### src/rtl/sum_reader.sv
// Serialises a captured vector of signed accumulator lanes into scaled, saturated output words.
// The design accepts a new frame in the same cycle that the previous frame's last word is taken.
//
// state   | meaning
// --------+---------------------------------------------------------------
// ST_IDLE | no frame held; sum_ready high, out_valid low
// ST_EMIT | holding a frame; presenting lane out_index until it is taken
module sum_reader #(
    parameter int LANES  = 16,
    parameter int LANE_W = 32,
    parameter int OUT_W  = 16,
    parameter int SHIFT  = 8
) (
    input  logic                      clk,
    input  logic                      rst,
    input  logic [LANES*LANE_W-1:0]   sum_in,
    input  logic                      sum_valid,
    output logic                      sum_ready,
    output logic [OUT_W-1:0]          out_data,
    output logic                      out_valid,
    input  logic                      out_ready,
    output logic [3:0]                out_index,
    output logic                      out_last,
    output logic                      out_sat,
    output logic [15:0]               frame_cnt
);

    typedef enum logic {ST_IDLE, ST_EMIT} state_t;

    localparam logic [3:0] LAST_IDX = 4'(LANES - 1);
    localparam logic signed [LANE_W-1:0] SAT_MAX = LANE_W'((64'sd1 <<< (OUT_W - 1)) - 64'sd1);
    localparam logic signed [LANE_W-1:0] SAT_MIN = LANE_W'(-(64'sd1 <<< (OUT_W - 1)));

    state_t             state_q;
    logic [LANE_W-1:0]  hold_q [LANES];
    logic               take;
    logic               take_last;
    logic               accept;
    logic [3:0]         next_idx;
    logic [OUT_W:0]     first_word;
    logic [OUT_W:0]     next_word;

    // Returns {sat, data}: lane shifted arithmetically, then clipped to the output range.
    function automatic logic [OUT_W:0] scale_lane(input logic [LANE_W-1:0] lane);
        logic signed [LANE_W-1:0] t;
        t = $signed(lane) >>> SHIFT;
        if (t > SAT_MAX)
            return {1'b1, SAT_MAX[OUT_W-1:0]};
        else if (t < SAT_MIN)
            return {1'b1, SAT_MIN[OUT_W-1:0]};
        else
            return {1'b0, t[OUT_W-1:0]};
    endfunction

    assign take      = out_valid && out_ready;
    assign take_last = take && out_last;
    assign sum_ready = !rst && ((state_q == ST_IDLE) || take_last);
    assign accept    = sum_valid && sum_ready;

    // Lane 0 of a newly accepted frame comes straight from sum_in so it appears one cycle after accept.
    always_comb begin
        next_idx   = out_index + 4'd1;
        first_word = scale_lane(sum_in[LANE_W-1:0]);
        next_word  = scale_lane(hold_q[next_idx]);
    end

    always_ff @(posedge clk) begin
        if (rst) begin
            state_q   <= ST_IDLE;
            out_valid <= 1'b0;
            out_data  <= '0;
            out_index <= '0;
            out_last  <= 1'b0;
            out_sat   <= 1'b0;
            frame_cnt <= '0;
            for (int i = 0; i < LANES; i++)
                hold_q[i] <= '0;
        end else begin
            if (take_last)
                frame_cnt <= frame_cnt + 16'd1;

            if (accept) begin
                for (int i = 0; i < LANES; i++)
                    hold_q[i] <= sum_in[i*LANE_W +: LANE_W];
                state_q   <= ST_EMIT;
                out_valid <= 1'b1;
                out_index <= '0;
                out_last  <= (LANES == 1);
                out_data  <= first_word[OUT_W-1:0];
                out_sat   <= first_word[OUT_W];
            end else if (take_last) begin
                state_q   <= ST_IDLE;
                out_valid <= 1'b0;
                out_last  <= 1'b0;
            end else if (take) begin
                out_index <= next_idx;
                out_last  <= (next_idx == LAST_IDX);
                out_data  <= next_word[OUT_W-1:0];
                out_sat   <= next_word[OUT_W];
            end
        end
    end

endmodule

### config.mk
export PLATFORM = asap7
export DESIGN_NAME = sum_reader
export DESIGN_NICKNAME = d
export VERILOG_FILES = /design/src/rtl/sum_reader.sv
export SDC_FILE = /design/constraint.sdc
export NUM_CORES = 1
export LEC_CHECK = 0
export BUFFER_PORTS_ARGS = -buffer_cell BUFx2_ASAP7_75t_R
export CORE_MARGIN = 1
export CORE_UTILIZATION = 52
export CORNER = WC
export CTS_CLUSTER_DIAMETER = 15
export DETAILED_ROUTE_END_ITERATION = 10
export GPL_TIMING_DRIVEN = 0
export HOLD_SLACK_MARGIN = 15.0
export PLACE_DENSITY = 0.78
export SLEW_MARGIN = 20
export SYNTH_ARGS = -nofsm -noshare
export SYNTH_HDL_FRONTEND = slang
export SYNTH_SLANG_ARGS = --single-unit
### constraint.sdc
# times in ps, capacitances in fF
create_clock -name clk -period 990 [get_ports clk]
set_input_delay 99 -clock clk [delete_from_list [all_inputs] [get_ports clk]]
set_output_delay 99 -clock clk [all_outputs]
set_load 10 [all_outputs]
**Word-level counts from Yosys, hierarchy flattened**

Memory sizes are Yosys's and may differ from the RTL's.
Index checks and enable logic that the tools add are counted.

- Add/sub/neg operators: 2
- Multiplexer cells: 33
- Bitwise operators: 18
- Equality and inequality tests: 2
- Reduce and logical (&&, ||, !) cells: 12
- Magnitude comparators: 4

Operator list:

| kind | count |
|---|---|
| $mux W32 | 16 |
| $mux W17 | 4 |
| $gt A24 B16 Y1 const B | 2 |
| $lt A24 B16 Y1 const B | 2 |
| $mux W16 | 3 |
| $add A16 B1 Y16 const B | 1 |
| $or A1 B1 Y1 | 16 |
| $mux W1 | 10 |
| $add A4 B1 Y4 const B | 1 |
| $eq A4 B4 Y1 const B | 1 |
| $logic_and A1 B1 Y1 | 4 |
| $reduce_and A2 Y1 | 2 |
| $reduce_bool A2 Y1 | 2 |
| $reduce_or A3 Y1 | 1 |
| $ne A2 B1 Y1 const B | 1 |
| $not A1 Y1 | 2 |
| $reduce_or A2 Y1 | 1 |
| $logic_not A1 Y1 | 1 |
| $logic_or A1 B1 Y1 | 1 |

- Output and inout port bits: 40
- Register bits after elaboration: 39
- Word-level logic and storage cells: 78
- Bits of input ports: 516
- Memories kept: 1
- Bits in writable memories: 512

Memories:

| memory | depth | bits a word | rd ports | clocked after memory_dff | wr ports | line | source |
|---|---|---|---|---|---|---|---|
| hold_q | 16 | 32 | 1 | 0 | 16 | 35 | `logic [LANE_W-1:0] hold_q [LANES];` |

**Longest topological paths before layout**

Gate-level depths: netlist of the first run.

- Depth after elaboration: 9
- Mapped depth: 14
- Gate-level depth less buffers: 9

**Least setup slack after synthesis of the first run**

Ideal clock, no wire load.

- Path type: register to register
- Start: register out_index[1]
- End: register out_data[13]
- Path buffers: 5
- Data arrival time: 608.5 ps
- Setup time: 27.3 ps
- Slack: 354.2 ps
- Cell stages (with the launch flop): 15
- Clock period less this slack: 635.8 ps
- Required time: 962.7 ps
- Cells stage by stage: DFFHQNx1 BUFx6f OA21x2 BUFx3 OR2x2 BUFx3 OR3x1 OA211x2 NOR2x1 AND2x2 AO21x1 BUFx2 AO21x1 OA211x2 BUFx3

- Longest elaborated chain between the ends: 8
- Elaborated cells on any way between the ends: 9
- Classes of those cells: add/sub (1); order compare (2); mux (5); memory (1)

Ends and longest elaborated chain:

| item | line | source |
|---|---|---|
| start, declared | 22 | `output logic [3:0] out_index,` |
| start signal, assigned | 96 | `out_index <= next_idx;` |
| $add A4 B1 Y4 * | 62 | `next_idx = out_index + 4'd1;` |
| $mem_v2 Z16 W32 * | n/a |  |
| $lt A24 B16 Y1 | 49 | `else if (t < SAT_MIN)` |
| $mux W17 | 49 |  |
| $mux W17 * | 47 | `if (t > SAT_MAX)` |
| $mux W16 * | 95 | `end else if (take) begin` |
| $mux W16 * | 91 | `end else if (take_last) begin` |
| $mux W16 * | 82 | `if (accept) begin` |
| end signal, assigned | 89 | `out_data <= first_word[OUT_W-1:0];` |
| end signal, assigned | 98 | `out_data <= next_word[OUT_W-1:0];` |
| end, declared | 19 | `output logic [OUT_W-1:0] out_data,` |

Every way passes the cells marked *; elsewhere a longest branch is shown, timed or not. The select of a mux whose other input is x is not followed.
A chain may end at the register's enable or synchronous reset.

**Worst setup path in the final report of the first run**

- Start: register out_index[1]
- End: output out_index[1]

No word-level cell between the ends.

==> impl_metrics.py, run 1 <==
metrics = {
    "outcome": {
        "status": "complete, no violations",
    },
    "global_route": {
        "grtUsageTotal_pct": 18.6,
        "grt_remaining_overflow": 0,
        "grt_pass1_wl_mm": 15.0,
        "grt_pass1_vias": 24500,
        "grt_start_max_net_pins": 25,
    },
    "sta": {
        "timing.final.crit_period_ps": 804,
        "fin_skew_ps": 15.7,
        "timing.fmax_ghz": 1.24,
        "timing.final.crit_share_pct": 81.2,
        "max_slew_margin_pct": 41.0,
        "setup_tns_ps": 0,
        "setup-violations-final": 0,
        "worst_slew_pin_slew_ps": 189,
        "slew_viol_final": 0,
        "rsz0062_at_grt": "no",
        "timing.final.hold_violations": 0,
    },
    "setup_path": {
        "critPathArrivalTime_ps": 705,
        "startpoint_type": "flip-flop",
        "end_kind": "primary output",
        "cp_max_fo": 10,
        "r2r_cells": 11,
        "path_class": "flip-flop to primary output",
        "crit_required_ps": 891,
        "r2r-end": "out_data[5]",
        "r2r_setup_slack_ps": 207,
        "crit_end": "out_index[1]",
        "crit_path_start": "out_index[1]",
        "rr_startpoint": "out_index[0]",
    },
    "synthesis": {
        "syn_inst": 2259,
        "ys_seq_elements": 423,
        "ys_warn_count": 1,
        "yosysMostFrequentCell": "DFFHQNx1",
        "synth.net_count": 2775,
        "synth_top_area_share_pct": 41.5,
        "synth-async-reset-ratio_pct": 0,
        "synthTopCellsByArea": "DFFHQNx1 (42%), OA21x2 (14%), OAI21x1 (10%), AO21x1 (6.6%), BUFx2 (5.2%)",
        "synth.distinct_cells": 39,
        "synth_common_cells": "DFFHQNx1 (423), OA21x2 (411), OAI21x1 (257)",
        "ys.flop_type": "DFFHQNx1",
        "ys_seq_area_share_pct": 41.5,
        "synth_largest_area_cell": "DFFHQNx1",
        "avgSynthCellArea_um2": 0.131,
        "synth_area_um2": 297,
    },
    "placement": {
        "dp_cells": 2862,
        "port_buffers": 427,
        "dp_hpwl_mm": 8.30,
        "place.gp.congestion": 0.661,
    },
    "die": {
        "core_region_area_um2": 567,
        "row_count": 88,
        "die_w_um": 25.9,
        "pin_count": 556,
        "die_y_um": 25.9,
        "die-area_um2": 671,
        "initial_core_util_pct": 52.4,
    },
    "final_layout": {
        "fin_cells": 3277,
        "syn_to_final_growth_pct": 24.8,
        "fin_nets": 3601,
        "drive_gt1_share_pct": 55.6,
        "antennaDiodeCount": 0,
    },
    "power": {
        "seq_power_share_pct": 46.3,
        "power_density_mw_per_mm2": 2790,
        "switching_share_pct": 27.5,
        "peakVddDrop_mv": 1.32,
        "clkPwrFrac_pct": 29.9,
        "p_int_w": 0.000744,
        "total_leakage_power_nw": 4750,
        "combPwrFrac_pct": 23.8,
        "switchingPower_w": 0.000284,
    },
    "clock_network": {
        "cts_tree": "built",
        "clock_latency_ps": 144,
        "cts_buffers": 24,
        "cts-resized-gates": 0,
        "postCtsHoldBufs": 364,
        "clkTransAtPathRegs_ps": 30,
        "clock-sinks": 423,
        "cts-root-buf": "BUFx8",
        "cts_max_level": 1,
        "cts_buffer_depth": 3,
        "postCtsSetupBuffers": 0,
    },
    "route": {
        "postRouteAntennaNets": 0,
        "routed.top_layer": "M6",
        "wl_per_cell_um": 3.29,
        "wl_m2_mm": 3.35,
        "drc": 0,
        "wl_m3_mm": 4.96,
        "wirelength_mm": 10.8,
        "drt_iter0_markers": 603,
        "wl_m4_mm": 1.80,
        "first_pass_iters": 6,
        "vias_per_cell": 8.32,
        "num_vias": 27300,
    },
    "min_path": {
        "hp-class": "input pin to flip-flop",
    },
    "job": {
        "drv_cap": 0,
    },
}
## power by group through the flow
stage / Clock (W) / Combinational (W) / Sequential [W]
CTS: 0.000305 / 0.000240 / 0.000478
detailed placement: 0 / 0.000220 / 0.000490
global placement: 0 / 0.000218 / 0.000489
finish: 0.000309 / 0.000246 / 0.000479
global route: 0.000316 / 0.000252 / 0.000479
floorplan: 0 / 0.000168 / 0.000482
## cell families (layout without fill, tap and decap cells)
family,count (synthesis),after routing,share of synthesized area [%]
buf+inv,428,1270,8.88
xor+xnor,9,9,0.491
flops,423,423,41.5
simple gates,288,288,8.65
compound gates,1111,1111,40.4
## critical path, cell delays in order, from the launching register on
cell      delay (ps)
DFFHQNx1          83
BUFx6f            38
INVx1             34
BUFx3             60
BUFx2             76
BUFx2             88
BUFx2             90
BUFx2             81
## metal layers
| metal | up-vias | global-route usage (%) |
|---|---|---|
| M4 | 494 | 7.55 |
| M1 | 9508 | - |
| M2 | 14400 | 39.7 |
| M3 | 2810 | 37.2 |
| M6 | 0 | 0 |
| M5 | 10 | 6.65 |
| M7 | - | 0 |
## worst min-delay path by stage
| stage | cells after the start | slack [ps] | from | end |
|---|---|---|---|---|
| final | 3 | 15 | sum_in[330] | hold_q[10][10] |
| after global routing | 3 | 15 | sum_in[330] | hold_q[10][10] |
| after CTS | 3 | 18 | sum_in[479] | hold_q[14][31] |
| after detailed placement | 1 | 95 | out_data[14] | out_data[14] |
| after global placement | 1 | 96 | out_data[0] | out_data[0] |
| after floorplan | 1 | 86 | out_data[0] | out_data[0] |
## area by class of cell
class	instances	area, um2
repair buffers	800	58.3
clock buffers	35	9.75
multi-input cells	1408	147
fillers	2847	196
clock inverters	7	0.539
flip-flops and latches	423	123
plain buffers	241	18.2
inverters	187	8.18
well taps	176	5.13
## cell usage in the layout, fill, tap and decap left out, types with 2 or more instances in the layout
cell,count
AND2x2,55
DFFHQNx1,423
AO32x1,9
BUFx8,3
AOI21x1,8
BUFx4,4
AOI221x1,6
AND5x1,2
INVx1,187
BUFx2,1011
OA33x2,4
OA222x2,10
AO211x2,2
BUFx4f,5
OAI22x1,11
AND4x1,5
NAND2x1,113
NOR2x1,27
BUFx6f,2
AO221x1,26
AO21x1,225
OR4x1,8
BUFx24,3
BUFx16f,22
AND3x1,22
AOI211x1,3
OA21x2,411
AO222x2,2
INVx3,6
OR2x2,10
OA22x2,6
BUFx3,25
OA211x2,129
OAI21x1,257
XNOR2x2,8
OR3x1,41
## stage by stage
| stage | hold WS [ps] | util, % | instance area (um2) | power (W) | worst slack [ps] |
|---|---|---|---|---|---|
| final | 15.2 | 65.4 | 371 | 0.00103 | 186 |
| after global routing | 15.1 | 65.4 | 371 | 0.00105 | 184 |
| after CTS | 17.8 | 65.2 | 370 | 0.00102 | 205 |
| after detailed placement | 94.7 | 58.8 | 333 | 0.000710 | 247 |
| after global placement | 95.9 | 58.8 | 333 | 0.000707 | 249 |
| after floorplan | 86.1 | - | 297 | 0.000650 | 354 |
## state kept, by name, summed over array words and instances (netlist names)
name       flops
state_q        1
out_sat        1
out_last       1
out_data      16
frame_cnt     16
hold_q       384
out_index      4
Power figures use the tool's default switching activity.
==> inputs of run 2 (changes only) <==
Settings changed: CORE_UTILIZATION 52 to 50, PLACE_DENSITY 0.78 to 0.79.
Clock period 990 ps to 661 ps, I/O delays scaled along.
==> impl_metrics.py, run 2 (synthesized netlist as in run 1, its figures left out) <==
metrics = {
    "sta": {
        "timing.fmax_ghz": 1.48,
        "max_slew_margin_pct": 46.8,
        "setup-violations-final": 3,
        "fin_skew_ps": 18.6,
        "worst_slack_ps": -13.4,
        "worst_slew_pin_slew_ps": 170,
        "timing.final.crit_period_ps": 674,
        "timing.final.hold_violations": 0,
        "timing.final.crit_share_pct": 102,
        "slew_viol_final": 0,
        "rsz0062_at_grt": "yes",
        "whs_ps": 16.1,
    },
    "die": {
        "core_region_area_um2": 584,
        "die_y_um": 26.4,
        "die_w_um": 26.4,
        "initial_core_util_pct": 50.9,
        "pin_count": 556,
        "die-area_um2": 695,
        "row_count": 89,
    },
    "setup_path": {
        "cp_max_fo": 10,
        "critPathArrivalTime_ps": 807,
        "end_kind": "flip-flop",
        "crit_required_ps": 794,
        "path_class": "flip-flop to flip-flop",
        "startpoint_type": "flip-flop",
        "r2r_cells": 13,
    },
    "power": {
        "peakVddDrop_mv": 2.30,
        "total_leakage_power_nw": 5610,
        "power_density_mw_per_mm2": 3860,
        "power.total_w": 0.00164,
    },
    "placement": {
        "dp_hpwl_mm": 8.39,
        "place.gp.congestion": 0.652,
        "dp_slack_ps": -71.7,
        "port_buffers": 427,
        "place_area_um2": 333,
    },
    "outcome": {
        "status": "complete, but fails checks",
        "violations": "negative setup slack",
    },
    "final_layout": {
        "fin_nets": 4274,
        "final_core_util_pct": 72.5,
        "fillers": 2497,
        "antennaDiodeCount": 0,
        "design_area_um2": 423,
        "final_cell_mix": "BUFx2 (1,658), DFFHQNx1 (423), OA21x2 (411)",
        "syn_to_final_growth_pct": 42.5,
        "final_common_cell": "BUFx2",
        "regMostFlops": "hold_q",
        "largest_reg_flops": 384,
        "reg_top3": "hold_q (384), frame_cnt (16), out_data (16)",
        "drive_gt1_share_pct": 63.8,
        "multi_input_area_um2": 148,
        "seq_area_um2": 123,
    },
    "clock_network": {
        "cts-root-buf": "BUFx8",
        "clock_latency_ps": 145,
        "cts_max_level": 1,
        "cts_tree": "built",
        "cts_buffer_depth": 3,
        "clkTransAtPathRegs_ps": 26,
        "clock-sinks": 423,
        "cts_buffers": 24,
    },
    "min_path": {
        "whs_path_depth": 4,
        "hp-class": "input pin to flip-flop",
    },
    "route": {
        "postRouteAntennaNets": 0,
        "drt_iter0_markers": 779,
        "vias_per_cell": 7.98,
        "drc": 0,
        "num_vias": 31600,
        "wl_per_cell_um": 3.14,
        "wirelength_mm": 12.4,
        "first_pass_iters": 4,
    },
    "global_route": {
        "grt_pass1_wl_mm": 15.7,
        "grt_start_max_net_pins": 25,
        "grt_remaining_overflow": 0,
        "grtUsageTotal_pct": 18.7,
        "grt_pass1_vias": 25700,
    },
    "job": {
        "drv_cap": 0,
    },
}
==> run 2: cell types whose count changed in the layout (fill, tap and decap cells not counted), moves of 4 or more <==
cell | before | now
BUFx12f | 0 | 5
BUFx2 | 1011 | 1658
BUFx4f | 5 | 15
BUFx6f | 2 | 15
INVx1 | 187 | 183
INVx2 | 0 | 4
==> run 2: path summary, 6_finish.rpt <==
| path | startpoint | to | slack, ps |
|---|---|---|---|
| hold / removal | sum_in[136] | hold_q[4][8] | 16 |
| setup reg to reg | out_index[0] | out_data[6] | -13 |
| setup / recovery | out_index[0] | out_data[6] | -13 |
| hold reg to reg | hold_q[9][8] | hold_q[9][8] | 101 |
==> run 2: final cells by class <==
cell class / count / share of cell area (%)
tap: 178 / 1.23
clock inverter: 8 / 0.217
timing repair buffer: 1485 / 25.7
buffer: 229 / 4.58
inverter: 187 / 1.95
clock buffer: 36 / 2.29
multi-input combinational: 1408 / 34.9
sequential: 423 / 29.1
==> run 2: worst max-delay path, cell delays in order, from the launching register on <==
cell	delay [ps]
DFFHQNx1	81
BUFx6f	40
BUFx12f	34
BUFx3	45
BUFx2	60
BUFx2	62
OA211x2	70
AO221x1	60
OAI21x1	23
OA222x2	53
INVx1	14
AO21x1	33
OA211x2	49
BUFx3	28
==> run 2: metal layers <==
layer / routed length (um) / global-route usage [%]
M2: 3450 / 39.0
M3: 5840 / 36.8
M4: 2170 / 8.71
M5: 923 / 7.21
M6: 16 / 0.0178
M7: 0 / 0.216
==> run 2: repair_timing <==
item                                    CTS  global route
cloned                                    1             1
hold buffers                            586           447
endpoints found under the setup margin   19            41
gates resized for setup                  69            23
pin swaps                                10            10
setup buffers                            11            12
endpoints found under the hold margin   391           201
==> run 2: per-stage QoR <==
step	setup TNS, ps	std cells
2_1_floorplan	0	2259
3_3_place_gp	-894	2864
3_5_place_dp	-951	2864
4_1_cts	0	3505
5_1_grt	-27.9	3954
6_report	-25.4	3954
==> run 2: power breakdown <==
group,leakage [nW],internal (W),total (W),switching (W)
Clock,219,0.000246,0.000466,0.000220
Sequential,1210,0.000672,0.000717,0.0000439
Combinational,4180,0.000250,0.000452,0.000198
==> inputs of run 3 (changes only) <==
==> constraint.sdc (replaced) <==
# times in ps, capacitances in fF
create_clock -name clk -period 661 [get_ports clk]
set_input_delay 66.1 -clock clk [delete_from_list [all_inputs] [get_ports clk]]
set_output_delay 66.1 -clock clk [all_outputs]
set_load 2 [all_outputs]
==> impl_metrics.py, run 3 (synthesized netlist as in run 1, its figures left out) <==
metrics = {
    "clock_network": {
        "cts_max_level": 1,
        "cts_tree": "built",
        "clkTransAtPathRegs_ps": 29,
        "cts_buffers": 24,
        "clock-sinks": 423,
        "cts-root-buf": "BUFx8",
        "clock_latency_ps": 143,
        "cts_buffer_depth": 3,
    },
    "sta": {
        "worst_slack_ps": -12.0,
        "setup_tns_ps": -24.3,
        "timing.final.crit_period_ps": 673,
        "max_slew_margin_pct": 47.5,
        "timing.final.crit_share_pct": 102,
        "timing.final.hold_violations": 0,
        "fin_skew_ps": 16.5,
        "slew_viol_final": 0,
        "rsz0062_at_grt": "yes",
        "worst_slew_pin_slew_ps": 168,
        "timing.fmax_ghz": 1.49,
        "setup-violations-final": 3,
    },
    "placement": {
        "dp_hpwl_mm": 8.39,
        "dp_cells": 2864,
        "port_buffers": 427,
        "place_area_um2": 333,
        "place.gp.congestion": 0.652,
    },
    "setup_path": {
        "cp_max_fo": 9,
        "cp_top_family": "simple AND/OR/NAND/NOR gates",
        "rr_startpoint": "out_index[1]",
        "critPathArrivalTime_ps": 806,
        "crit_required_ps": 794,
        "r2r-end": "out_data[6]",
        "cpPeakStageDelay_ps": 82,
        "startpoint_type": "flip-flop",
        "path_buf_inv": 4,
        "path_common_cell": "BUFx3",
        "end_kind": "flip-flop",
        "r2r_setup_slack_ps": -12,
        "cpMaxStageDelayCell": "DFFHQNx1",
        "cp_cell_sequence": "BUFx6f, BUFx4f, NOR2x2, NAND2x2, NOR2x1, OR3x1, AO221x1, OR4x1, OR2x2, AO21x1, BUFx3, OA211x2, BUFx3",
        "path_class": "flip-flop to flip-flop",
        "r2r_cells": 13,
    },
    "route": {
        "postRouteAntennaNets": 0,
        "first_pass_iters": 5,
        "wl_per_cell_um": 3.14,
        "drc": 0,
        "num_vias": 31600,
        "vias_per_cell": 8.00,
        "wirelength_mm": 12.4,
        "drt_iter0_markers": 778,
    },
    "global_route": {
        "grt_remaining_overflow": 0,
        "grt_pass1_vias": 25800,
        "grt_use_m3_pct": 36.8,
        "grt_util_m4_pct": 8.64,
        "grt_pass1_wl_mm": 15.7,
        "grt_start_max_net_pins": 25,
        "busiest_layer": "M2",
        "grtUsageTotal_pct": 18.7,
        "use_m2_pct": 39.0,
    },
    "final_layout": {
        "regMostFlops": "hold_q",
        "largest_reg_flops": 384,
        "final_core_util_pct": 72.5,
        "fin_nets": 4274,
        "syn_to_final_growth_pct": 42.5,
        "design_area_um2": 423,
        "drive_gt1_share_pct": 63.8,
        "antennaDiodeCount": 0,
        "reg_top3": "hold_q (384), frame_cnt (16), out_data (16)",
        "fin_cells": 3954,
        "final_cell_mix": "BUFx2 (1,661), DFFHQNx1 (423), OA21x2 (411)",
        "final_common_cell": "BUFx2",
    },
    "power": {
        "power.total_w": 0.00163,
        "power_density_mw_per_mm2": 3840,
        "total_leakage_power_nw": 5610,
        "peakVddDrop_mv": 2.28,
    },
    "min_path": {
        "hold_path_end": "hold_q[15][19]",
        "hp-class": "input pin to flip-flop",
        "whs_path_depth": 4,
        "hold_start": "sum_in[499]",
    },
    "die": {
        "die_y_um": 26.4,
        "die-area_um2": 695,
        "initial_core_util_pct": 50.9,
        "core_region_area_um2": 584,
        "pin_count": 556,
        "die_w_um": 26.4,
        "row_count": 89,
    },
    "job": {
        "drv_cap": 0,
    },
    "outcome": {
        "status": "complete, but fails checks",
        "violations": "negative setup slack",
    },
}
## run 3: worst min-delay path, stage by stage
cell and delay [ps]:
BUFx2 24, BUFx2 28, BUFx2 29, OA21x2 35
## run 3: per-stage QoR
step                      worst slack, ps  hold WS [ps]
final                               -12.0          17.0
after CTS                           0.792         -37.2
after floorplan                      25.2          83.2
after global routing                -14.9          15.4
after detailed placement            -71.7          98.0
after global placement              -68.2          95.9
## run 3: timing repair
item / CTS / global route
pin swaps: 10 / 10
setup buffers: 11 / 12
endpoints found under the setup margin: 18 / 41
gates cloned: 1 / 1
hold buffers: 586 / 447
resized for setup: 67 / 23
hold endpoints to repair: 391 / 201
## run 3: power by group
part	internal, W	switching, W
combinational	0.000250	0.000188
sequential	0.000672	0.0000438
clock	0.000246	0.000221
## run 3: layer usage
metal  wire length, um  up-vias
M2                3470    16200
M5                 908       31
M6                  32        6
M1                   -    10900
M7                   8        -
M4                2160      762
M3                5840     3757
## run 3: worst max-delay path by stage
stage,startpoint,to,slack (ps),depth (start not counted)
2_1_floorplan,out_index[1],out_data[13],25,14
3_3_place_gp,out_index[0],out_data[6],-68,13
3_5_place_dp,out_index[0],out_data[6],-72,13
4_1_cts,out_index[3],out_data[3],0.8,13
5_1_grt,out_index[1],out_data[3],-15,13
6_report,out_index[1],out_data[6],-12,13
## run 3: cell type report
type | instances | area, um2
fillers | 2494 | 161
multi-input cells | 1408 | 148
flip-flops and latches | 423 | 123
repair buffers | 1485 | 109
plain buffers | 229 | 19.4
clock buffers | 36 | 9.68
inverters | 187 | 8.24
well taps | 178 | 5.19
clock inverters | 8 | 0.919
